**config.mk**
```make
export PLATFORM = ihp-sg13g2
export DESIGN_NAME = motor_timer_ctrl
export DESIGN_NICKNAME = d
export VERILOG_FILES = /design/src/rtl/motor_timer_ctrl.sv
export SDC_FILE = /design/constraint.sdc
export NUM_CORES = 1
export LEC_CHECK = 0
export ABC_AREA = 1
export BUFFER_PORTS_ARGS = -buffer_cell sg13g2_buf_1
export CAP_MARGIN = 20
export CELL_PAD_IN_SITES_DETAIL_PLACEMENT = 1
export CELL_PAD_IN_SITES_GLOBAL_PLACEMENT = 2
export CORE_AREA = 24 24 126 129
export CTS_BUF_LIST = sg13g2_buf_8 sg13g2_buf_16
export DETAILED_ROUTE_END_ITERATION = 10
export DIE_AREA = 0 0 150 153
export PLACE_DENSITY_LB_ADDON = 0.1
export RECOVER_POWER = 100
export SLEW_MARGIN = 0
export SYNTH_ARGS = -nofsm -noshare
export SYNTH_HDL_FRONTEND = slang
export SYNTH_SLANG_ARGS = --single-unit
```
**constraint.sdc**
```tcl
create_clock -name i_clk -period 1.9 [get_ports i_clk]
set_clock_uncertainty 0.2 [all_clocks]
set_input_delay 0.38 -clock i_clk [delete_from_list [all_inputs] [get_ports i_clk]]
set_output_delay 0.38 -clock i_clk [all_outputs]
set_load 0.05 [all_outputs]
```
**src/rtl/motor_timer_ctrl.sv**
```systemverilog
// motor_timer_ctrl: off-timer setting selection, 1 s prescaler and countdown with expiry pulse
module motor_timer_ctrl #(
  parameter int TICK_DIV = 100_000_000
) (
  input  logic       i_clk,
  input  logic       i_reset,
  input  logic       i_btn_timer,
  input  logic       i_motor_on,
  output logic [4:0] o_timeState,
  output logic [4:0] o_time,
  output logic       o_running,
  output logic       o_expire
);
  localparam int PW = $clog2(TICK_DIV);
  localparam logic [1:0] IDLE   = 2'd0;
  localparam logic [1:0] RUN    = 2'd1;
  localparam logic [1:0] EXPIRE = 2'd2;
  logic [1:0]    state, state_n;
  logic [PW-1:0] presc, presc_n;
  logic [4:0]    set_n, rem_n, adv;
  logic          tick;
  assign tick = presc == PW'(TICK_DIV - 1);
  assign adv  = o_timeState == 5'd0  ? 5'd5  :
                o_timeState == 5'd5  ? 5'd10 :
                o_timeState == 5'd10 ? 5'd15 :
                o_timeState == 5'd15 ? 5'd30 : 5'd0;
  // next-state: abort beats press, press beats tick; the displayed setting/time are the state itself
  always_comb begin
    state_n = state;
    presc_n = presc;
    set_n   = o_timeState;
    rem_n   = o_time;
    case (state)
      IDLE: begin
        presc_n = '0;
        if (i_btn_timer && i_motor_on) begin
          set_n   = 5'd5;
          rem_n   = 5'd5;
          state_n = RUN;
        end
      end
      RUN: begin
        if (!i_motor_on) begin
          set_n   = 5'd0;
          rem_n   = 5'd0;
          presc_n = '0;
          state_n = IDLE;
        end else if (i_btn_timer) begin
          set_n   = adv;
          rem_n   = adv;
          presc_n = '0;
          state_n = adv == 5'd0 ? IDLE : RUN;
        end else begin
          presc_n = tick ? '0 : presc + PW'(1);
          if (tick) begin
            rem_n   = o_time > 5'd1 ? o_time - 5'd1 : 5'd0;
            state_n = o_time > 5'd1 ? RUN : EXPIRE;
          end
        end
      end
      default: begin
        set_n   = 5'd0;
        rem_n   = 5'd0;
        presc_n = '0;
        state_n = IDLE;
      end
    endcase
  end
  // state and registered outputs; status flags are decoded from the next state so they align with it
  always_ff @(posedge i_clk or negedge i_reset) begin
    if (!i_reset) begin
      state       <= IDLE;
      presc       <= '0;
      o_timeState <= 5'd0;
      o_time      <= 5'd0;
      o_running   <= 1'b0;
      o_expire    <= 1'b0;
    end else begin
      state       <= state_n;
      presc       <= presc_n;
      o_timeState <= set_n;
      o_time      <= rem_n;
      o_running   <= state_n == RUN;
      o_expire    <= state_n == EXPIRE;
    end
  end
endmodule

```
**ihp-sg13g2_excerpts/config.mk**
```make
# Some lines of ihp-sg13g2/config.mk
# The design's config.mk overrides what is set with ?=.
export DONT_USE_CELLS += \
sg13g2_lgcp_1 \
sg13g2_sighold \
sg13g2_slgcp_1 \
sg13g2_dfrbp_2
export MIN_ROUTING_LAYER    ?= Metal2
export MAX_ROUTING_LAYER    ?= Metal5
```
**ihp-sg13g2_excerpts/tech.lef**
```lef
# Some lines of ihp-sg13g2/lef/sg13g2_tech.lef
LAYER Metal1
  TYPE ROUTING ;
  DIRECTION HORIZONTAL ;
  PITCH 0.42 ;
  WIDTH 0.16 ;
END Metal1
LAYER Metal2
  TYPE ROUTING ;
  DIRECTION VERTICAL ;
  PITCH 0.48 ;
  WIDTH 0.20 ;
END Metal2
LAYER Metal3
  TYPE ROUTING ;
  DIRECTION HORIZONTAL ;
  PITCH 0.42 ;
  WIDTH 0.20 ;
END Metal3
LAYER Metal4
  TYPE ROUTING ;
  DIRECTION VERTICAL ;
  PITCH 0.48 ;
  WIDTH 0.20 ;
END Metal4
LAYER Metal5
  TYPE ROUTING ;
  DIRECTION HORIZONTAL ;
  PITCH 0.42 ;
  WIDTH 0.20 ;
END Metal5
# Some lines of ihp-sg13g2/lef/sg13g2_stdcell.lef
SITE CoreSite
  CLASS CORE ;
  SIZE 0.48 BY 3.78 ;
END CoreSite
```
**ihp-sg13g2_excerpts/setRC.tcl**
```tcl
# Some lines of ihp-sg13g2/setRC.tcl
# kohm/um and pF/um, for estimates until the routed wires are extracted.
set_layer_rc -layer Metal2 -resistance 2.53519E-03 -capacitance 1.69121E-04
set_layer_rc -layer Metal3 -resistance 1.54329E-03 -capacitance 1.82832E-04
set_layer_rc -layer Metal4 -resistance 6.31424E-04 -capacitance 1.66454E-04
set_layer_rc -layer Metal5 -resistance 6.84051E-04 -capacitance 8.57431E-05
set_wire_rc -signal -resistance 2.07259E-03 -capacitance 1.73072E-04
set_wire_rc -clock -resistance 2.48603E-03 -capacitance 1.44812E-04
```
**ihp-sg13g2_excerpts/cells.lib**
```liberty
/* An excerpt, not the whole library; the values are those that the flow read. Cells: for some kinds
   of gate, the type with the most total area after synthesis of the first run. Some cells of the
   worst setup path after synthesis of the first run are included. Delay tables are given for some
   arcs of that path, cut to the rows and columns near its slews and loads. Everything else is left
   out. */
/* ihp-sg13g2/lib/sg13g2_stdcell_typ_1p20V_25C.lib */
library (sg13g2_stdcell_typ_1p20V_25C) {
  delay_model : table_lookup;
  capacitive_load_unit (1,pf);
  leakage_power_unit : "1pW";
  time_unit : "1ns";
  voltage_unit : "1V";
  nom_temperature : 25;
  nom_voltage : 1.2;
  operating_conditions (sg13g2_stdcell_typ_1p20V_25C) {
    process : 1;
    temperature : 25;
    voltage : 1.2;
  }
  lu_table_template (TIMING_DELAY_7x7ds1) {
    variable_1 : input_net_transition;
    variable_2 : total_output_net_capacitance;
  }
  cell (sg13g2_and2_1) {
    area : 9.072;
    pin (X) {
      direction : "output";
      function : "(A*B)";
      timing () {
        related_pin : "A";
        timing_sense : positive_unate;
        timing_type : combinational;
        cell_rise (TIMING_DELAY_7x7ds1) {
          index_1 ("0.0966, 0.174");
          index_2 ("0.001, 0.0234");
          values ( \
            "0.0984872, 0.168245", \
            "0.119611, 0.190195" \
          );
        }
      }
    }
    pin (A) {
      direction : "input";
      capacitance : 0.00254256;
    }
    pin (B) {
      direction : "input";
      capacitance : 0.00253612;
    }
  }
  cell (sg13g2_dfrbpq_1) {
    area : 48.9888;
    cell_leakage_power : 510.516;
    pin (Q) {
      direction : "output";
      function : "IQ";
      timing () {
        related_pin : "CLK";
        timing_sense : non_unate;
        timing_type : rising_edge;
        cell_rise (TIMING_DELAY_7x7ds1) {
          index_1 ("0.0186, 0.0966");
          index_2 ("0.001, 0.0234, 0.039");
          values ( \
            "0.156312, 0.221556, 0.264872", \
            "0.193883, 0.259702, 0.303134" \
          );
        }
      }
    }
    pin (CLK) {
      direction : "input";
      capacitance : 0.00276968;
    }
    pin (D) {
      direction : "input";
      capacitance : 0.00141962;
    }
    pin (RESET_B) {
      direction : "input";
      capacitance : 0.00508666;
    }
    ff (IQ,IQN) {
      clear : "RESET_B'";
      clocked_on : "CLK";
      next_state : "D";
    }
  }
  cell (sg13g2_inv_1) {
    area : 5.4432;
    cell_leakage_power : 63.0032;
    pin (Y) {
      direction : "output";
      function : "!(A)";
    }
    pin (A) {
      direction : "input";
      capacitance : 0.00286745;
    }
  }
  cell (sg13g2_nand2_2) {
    area : 10.8864;
    pin (Y) {
      direction : "output";
      function : "!(A*B)";
      timing () {
        related_pin : "A";
        timing_sense : negative_unate;
        timing_type : combinational;
        cell_fall (TIMING_DELAY_7x7ds1) {
          index_1 ("0.0186, 0.0966");
          index_2 ("0.001, 0.0468");
          values ( \
            "0.027759, 0.128487", \
            "0.0486642, 0.169885" \
          );
        }
      }
    }
    pin (A) {
      direction : "input";
      capacitance : 0.00559162;
    }
    pin (B) {
      direction : "input";
      capacitance : 0.00571313;
    }
  }
  cell (sg13g2_nor2_1) {
    area : 7.2576;
    cell_leakage_power : 82.9235;
    pin (Y) {
      direction : "output";
      function : "!(A+B)";
    }
    pin (A) {
      direction : "input";
      capacitance : 0.00304068;
    }
    pin (B) {
      direction : "input";
      capacitance : 0.00291906;
    }
  }
  cell (sg13g2_nor2_2) {
    area : 10.8864;
    pin (Y) {
      direction : "output";
      function : "!(A+B)";
      timing () {
        related_pin : "B";
        timing_sense : negative_unate;
        timing_type : combinational;
        cell_rise (TIMING_DELAY_7x7ds1) {
          index_1 ("0.0186, 0.0966, 0.174");
          index_2 ("0.001, 0.0234, 0.039");
          values ( \
            "0.0310609, 0.0993172, 0.144975", \
            "0.0515849, 0.133242, 0.179925", \
            "0.062146, 0.161613, 0.212425" \
          );
        }
      }
    }
    pin (A) {
      direction : "input";
      capacitance : 0.00580332;
    }
    pin (B) {
      direction : "input";
      capacitance : 0.00560432;
    }
  }
  cell (sg13g2_nor3_2) {
    area : 16.3296;
    pin (Y) {
      direction : "output";
      function : "!(A+B+C)";
      timing () {
        related_pin : "C";
        timing_sense : negative_unate;
        timing_type : combinational;
        cell_rise (TIMING_DELAY_7x7ds1) {
          index_1 ("0.0186, 0.0966, 0.174, 0.3294");
          index_2 ("0.001, 0.0468");
          values ( \
            "0.0462979, 0.253526", \
            "0.0695274, 0.282839", \
            "0.0837911, 0.313448", \
            "0.103388, 0.372808" \
          );
        }
      }
    }
    pin (A) {
      direction : "input";
      capacitance : 0.00575969;
    }
    pin (B) {
      direction : "input";
      capacitance : 0.0057518;
    }
    pin (C) {
      direction : "input";
      capacitance : 0.00557185;
    }
  }
}
```
Cells and area after synthesis of the first run, for the excerpt's cell types
Cells by type
  dfrbpq_1: number 38, area of all instances 1861.6 um^2
  nor2_1: number 43, area of all instances 312.1 um^2
  inv_1: number 36, area of all instances 196.0 um^2
  nor3_2: number 4, area of all instances 65.3 um^2
  and2_1: number 4, area of all instances 36.3 um^2
  nor2_2: number 2, area of all instances 21.8 um^2
  nand2_2: number 1, area of all instances 10.9 um^2
  types not in the excerpt (14): number 102, area of all instances 907.2 um^2
  total: number 230, area of all instances 3411.1 um^2

Cell delays on the worst setup path before layout of the first run
No wires, ideal clock.
Launch
  path kind: flip-flop to flip-flop
  clock arrival at the launching flip-flop: 0.0000 ns
Arcs
  dfrbpq_1: arc CLK->Q, transitions rise->rise, slew at the input 0.0000 ns, output load 0.0117 pF, cell delay 0.1785 ns
  nand2_2: arc A->Y, transitions rise->fall, slew at the input 0.0583 ns, output load 0.0111 pF, cell delay 0.0628 ns
  nor3_2: arc C->Y, transitions fall->rise, slew at the input 0.0514 ns, output load 0.0118 pF, cell delay 0.1055 ns
  nand4_1: arc A->Y, transitions rise->fall, slew at the input 0.1132 ns, output load 0.0111 pF, cell delay 0.1723 ns
  nor3_2: arc C->Y, transitions fall->rise, slew at the input 0.1647 ns, output load 0.0118 pF, cell delay 0.1357 ns
  nand4_1: arc A->Y, transitions rise->fall, slew at the input 0.1285 ns, output load 0.0111 pF, cell delay 0.1772 ns
  nor3_2: arc C->Y, transitions fall->rise, slew at the input 0.1669 ns, output load 0.0118 pF, cell delay 0.1364 ns
  nand4_1: arc A->Y, transitions rise->fall, slew at the input 0.1290 ns, output load 0.0165 pF, cell delay 0.2243 ns
  nor3_2: arc C->Y, transitions fall->rise, slew at the input 0.2205 ns, output load 0.0179 pF, cell delay 0.1786 ns
  and2_1: arc A->X, transitions rise->rise, slew at the input 0.1707 ns, output load 0.0060 pF, cell delay 0.1345 ns
  nor2_1: arc B->Y, transitions rise->fall, slew at the input 0.0429 ns, output load 0.0055 pF, cell delay 0.0404 ns
  nor2_2: arc B->Y, transitions fall->rise, slew at the input 0.0310 ns, output load 0.0014 pF, cell delay 0.0356 ns
At the end point
  data arrival time: 1.5819 ns
  required time: 1.5820 ns
  setup slack: 0.0000 ns

==> results of run 1 <==
## power by group through the flow
stage	registers (mW)	clock network, mW	logic [mW]
floorplan	1.18	0	0.0739
detailed placement	1.14	0	0.172
CTS	1.13	0.596	0.173
finish	1.13	0.575	0.169
global route	1.14	0.629	0.190
global placement	1.14	0	0.174
## through the flow
stage	std cells	power (mW)	hold slack (ns)	util	setup slack, ns
finish	280	1.88	0.0917	0.381	0.0434
global route	280	1.95	0.110	0.381	-0.210
CTS	271	1.90	0.0829	0.372	0.0200
detailed placement	260	1.31	0.0741	0.351	0.0346
global placement	260	1.32	0.0675	0.351	0.102
floorplan	230	1.25	0.0579	-	0.0000168
## area by class of cell
cell class                      instances  share of cell area
Inverter                               36              0.0509
Timing Repair Buffer                   42              0.0802
Multi-Input combinational cell        153               0.341
Clock inverter                          2             0.00275
Clock buffer                            9              0.0536
Sequential cell                        38               0.471
## per-layer routing
| metal | vias up | share of wire | track usage |
|---|---|---|---|
| Metal3 | 4 | 0.43 | 0.0680 |
| Metal1 | 877 | - | - |
| Metal2 | 721 | 0.56 | 0.103 |
| Metal4 | 0 | 0.0011 | 0 |
| Metal5 | - | 0 | 0 |
## how the worst max path moves through the flow
stage                   start   endpoint  cells after the start  slack [ns]
CTS                  presc[1]  presc[21]                     12        0.02
global placement    presc[14]  o_time[4]                     11        0.10
finish               presc[1]  presc[22]                     12        0.04
floorplan            presc[0]  presc[23]                     11     0.00002
global route         presc[1]  presc[22]                     12       -0.21
detailed placement   presc[1]  presc[21]                     12        0.03
## synthesized netlist by cell type, drive strengths merged
cell,instances
a21o,1
a21oi,11
and2,4
and4,1
buf,3
dfrbpq,38
inv,36
nand2,26
nand2b,3
nand3,7
nand3b,2
nand4,3
nor2,45
nor2b,3
nor3,28
nor4,3
o21ai,15
xnor2,1
## logic make-up (layout without fill, tap and decap cells)
| kind of cell | count (synthesis) | after routing | synth area share |
|---|---|---|---|
| AOI/OAI and AO/OA | 27 | 27 | 0.0729 |
| xor gates and xnor gates | 1 | 1 | 0.00426 |
| buffers and inverters | 39 | 89 | 0.0638 |
| DFF | 38 | 38 | 0.546 |
| and+or+nand+nor | 125 | 125 | 0.313 |
## worst min-delay path: cells and delay by family (launching register included)
kind / cells / cell delay, ns
simple gates: 1 / 0.04
flops: 1 / 0.17
compound gates: 1 / 0.05
## what timing repair did
action / CTS / global route
hold buffers: 0 / 0
endpoints found under the setup margin: 0 / 15
gates resized for setup: 0 / 12
setup buffers: 0 / 9
## state kept, by name, indices dropped and copies added (netlist names)
signal / count
presc: 27
o_time: 5
o_timeState: 4
o_expire: 1
o_running: 1
==> results.cfg, run 1 <==
[floorplanning]
start_util = 0.328
core.rowCount = 27
dieWidth_um = 150
die_h_um = 153
die_area_sq_mm = 0.0230
nWellTaps = 0
coreArea_sq_mm = 0.0104
pin_count = 16

[cts]
cts-root-buf = buf_8
worstSkewPairLatency_ns = 0.17
path_clk_slew_ns = 0.03
clockBufferDepth = 2
htreeDepth = 3
tritoncts = built
cts_made_buffers = 9
cts_sinks = 38

[logic_synthesis]
synthesis.nets = 234
synth-seq-cells = 38
synth.area.top_cells = dfrbpq_1, nor2_1, nor3_1
synth_cells = 230
yosysWarnings = 1
ys_seq_area_frac = 0.546
netlist.area_leader.share = 0.546
syn_area_per_cell_sq_um = 14.8
synthesis.area_sq_mm = 0.00341
synth_area_leader_cell = dfrbpq_1
synth_cell_types = 21

[final_layout]
diodes = 0
final_nets = 284
num-fill-cells = 764
seq_area_sq_mm = 0.00187
drive_gt1_frac = 0.104
final_common_cell = nor2_1
layout_common_cells = nor2_1, buf_1, dfrbpq_1, inv_1, nand2_1
stdcell_area_sq_mm = 0.00396
multi_input_area_sq_mm = 0.00135
areaGrowthSynthToFinish_pct = 16.0

[place]
gp_congestion = 0.463
io_buffers = 15
place_area_sq_mm = 0.00364
dp_hpwl_mm = 5.01

[worst_setup_path]
reg2reg_depth = 12
cp-start-kind = flip-flop
path_class = reg2reg
r2r_end = presc[22]
crit_path_max_fanout = 5
cp-end-kind = flip-flop
worstPathRequired_ns = 1.75
critPathTopFamily = simple AND/OR/NAND/NOR gates
crit_top_cell = nor3_2
cpPeakStageDelay_ns = 0.19
crit_buf_inv = 2
crit_arrival_ns = 1.71
crit_chain = nand2_2 -> nor3_2 -> nand4_1 -> nor3_2 -> nand4_1 -> nor3_2 -> nand4_1 -> buf_1 -> nor3_2 -> buf_2 -> o21ai_1 -> nor2_1
timing.reg2reg.setup_slack_ns = 0.04
r2r-start = presc[1]
crit_slowest_cell = dfrbpq_2

[detailed_routing]
dr.pass1.iters = 4
wl_metal4_um = 7
routedWlPerCell_um = 23.3
num_vias = 1602
post_drt_via_cell_ratio = 5.72
drc = 0
drt.antenna.violating_nets = 0
wl_mm = 6.53
wirelength_metal2_mm = 3.69
first_iter_violations = 102
dr_wl_metal3_mm = 2.83

[power_and_ir_drop]
peakVddDrop_v = 0.00344
p_comb_frac = 0.090
p_per_area_mw_per_mm2 = 474
p_seq_frac = 0.603
switchingPower_mw = 0.366
power.share.clock = 0.306
p_sw_frac = 0.195
p_leak_nw = 390
internal_power_mw = 1.51

[sta]
worst_pin_slew_ns = 0.233
drv_slew = 0
drv_fanout = 0
hold_violations = 0
layout_min_cycle_time_ns = 1.86
post-route-period-util = 0.977
slew_headroom = 0.907
setup_viol = 0
rsz0062_at_grt = true
tns_ns = 0
max_freq_mhz = 539

[global_routing]
overflow = 0
grt_pass1_vias = 1737
antenna_found_initial = 0
grt_util_all_layers = 0.0420
grt_pass1_wl_mm = 10.6
grt_max_degree = 9

[min_path]
whs_endpoint = presc[24]
hold_class = reg2reg
hold_depth = 2
hp-start = presc[24]

[flow_run]
max_cap_viol_count = 0

[run_status]
status = complete, no violations
Power figures use the tool's default switching activity.
==> run 2: changes to the inputs <==
Settings changed: GPL_TIMING_DRIVEN set to 0, PLACE_DENSITY set to 0.78, PLACE_DENSITY_LB_ADDON 0.1 to unset, SETUP_SLACK_MARGIN set to 0.02.
==> results.cfg, run 2 (synthesis gave the netlist of run 1 again) <==
[sta]
post-route-period-util = 0.970
hold_violations = 0
slew_headroom = 0.899
worst_pin_slew_ns = 0.253
drv_fanout = 0
max_freq_mhz = 543
layout_min_cycle_time_ns = 1.84
setup_viol = 0
drv_slew = 0
setup_ws_ns = 0.0573
rsz0062_at_grt = true

[worst_setup_path]
reg2reg_depth = 13
path_class = reg2reg
crit_slowest_cell = dfrbpq_2
crit_chain = nand2_2 -> nor3_2 -> nand4_1 -> nor3_2 -> nand4_1 -> nor3_2 -> nand4_1 -> buf_2 -> buf_2 -> nor2_2 -> and2_1 -> nor2_1 -> nor3_1
cp-start-kind = flip-flop
cp-end-kind = flip-flop
cpPeakStageDelay_ns = 0.19
crit_arrival_ns = 1.68
crit_path_max_fanout = 5
worstPathRequired_ns = 1.74

[global_routing]
grt_max_degree = 9
grt_pass1_wl_mm = 10.6
grt_util_all_layers = 0.0416
grt_pass1_vias = 1770
antenna_found_initial = 0
overflow = 0

[final_layout]
drive_gt1_frac = 0.120
final_common_cell = buf_1
largest_register = presc
instances_no_fill = 291
final_nets = 290
reg_top3 = presc x27, o_time x5, o_timeState x4
diodes = 0
largest_reg_flops = 27
stdcell_area_sq_mm = 0.00404
layout_common_cells = buf_1, inv_1, nor2_1, dfrbpq_1, nand2_1
areaGrowthSynthToFinish_pct = 18.6

[detailed_routing]
wirelength_metal2_mm = 3.63
first_iter_violations = 71
post_drt_via_cell_ratio = 5.62
routedWlPerCell_um = 22.7
drt.antenna.violating_nets = 0
dr.pass1.iters = 4
num_vias = 1634
drc = 0
dr_wl_metal3_mm = 2.94
wl_mm = 6.59
wl_metal4_um = 23

[min_path]
hold_class = reg2reg
hold_depth = 2

[place]
dp_slack_ns = -0.376
gp_congestion = 0.476
dp_hpwl_mm = 4.76
place_area_sq_mm = 0.00358
dp.cells = 253
io_buffers = 15

[floorplanning]
die_area_sq_mm = 0.0230
dieWidth_um = 150
die_h_um = 153
pin_count = 16
coreArea_sq_mm = 0.0104
nWellTaps = 0
core.rowCount = 27
start_util = 0.328

[cts]
clockBufferDepth = 2
cts_sinks = 38
worstSkewPairLatency_ns = 0.17
cts_hold_buf = 0
path_clk_slew_ns = 0.03
cts_made_buffers = 9
tritoncts = built
cts-root-buf = buf_8
htreeDepth = 3

[power_and_ir_drop]
p_leak_nw = 382
peakVddDrop_v = 0.00366
p_per_area_mw_per_mm2 = 467

[flow_run]
max_cap_viol_count = 0

[run_status]
status = complete, no violations
==> run 2: repair_timing <==
item	CTS	global route
cloned	0	0
resized for setup	2	14
setup endpoints to repair	11	18
setup buffers	14	8
pin swaps	10	13
==> run 2: cell type report <==
class | count | area (sq um)
Multi-Input combinational cell | 153 | 1370
Inverter | 36 | 201
Buffer | 3 | 21.8
Timing Repair Buffer | 45 | 334
Sequential cell | 38 | 1870
Fill cell | 763 | 6340
Clock inverter | 7 | 38.1
Clock buffer | 9 | 212
==> run 2: metrics by stage <==
stage          setup TNS [ns]  hold slack [ns]  utilization  total power [mW]
2_1_floorplan               0           0.0470            -              1.25
3_3_place_gp            -2.96           0.0567        0.339              1.31
3_5_place_dp            -3.79           0.0611        0.345              1.31
4_1_cts                -0.633           0.0978        0.380              1.91
5_1_grt                -0.493            0.110        0.389              1.96
6_report                    0           0.0923        0.389              1.89
==> run 2: power breakdown <==
group | internal, mW | switching [mW] | total, mW
clock network | 0.359 | 0.231 | 0.590
logic | 0.0438 | 0.126 | 0.169
registers | 1.12 | 0.0155 | 1.13
total | 1.52 | 0.372 | 1.89
==> run 2: critical path: cells and delay by family, from the launching register on <==
family | cells | cell delay, ns
buf+inv | 2 | 0.19
simple gates | 11 | 1.14
flops | 1 | 0.19
==> run 2: path summary, 6_finish.rpt <==
path	from	to	slack, ns
max	presc[1]	presc[21]	0.06
max reg2reg	presc[1]	presc[21]	0.06
min	presc[24]	presc[24]	0.09
min reg2reg	presc[24]	presc[24]	0.09
min in group asynchronous	i_reset	presc[25]	0.22
max in group asynchronous	i_reset	presc[21]	0.71
==> run 2: metal layers <==
layer | vias to the layer above | part of all wire | track usage
Metal5 | - | 0 | 0
Metal4 | 0 | 0.0035 | 0
Metal3 | 2 | 0.45 | 0.0723
Metal2 | 740 | 0.55 | 0.0960
Metal1 | 892 | - | -
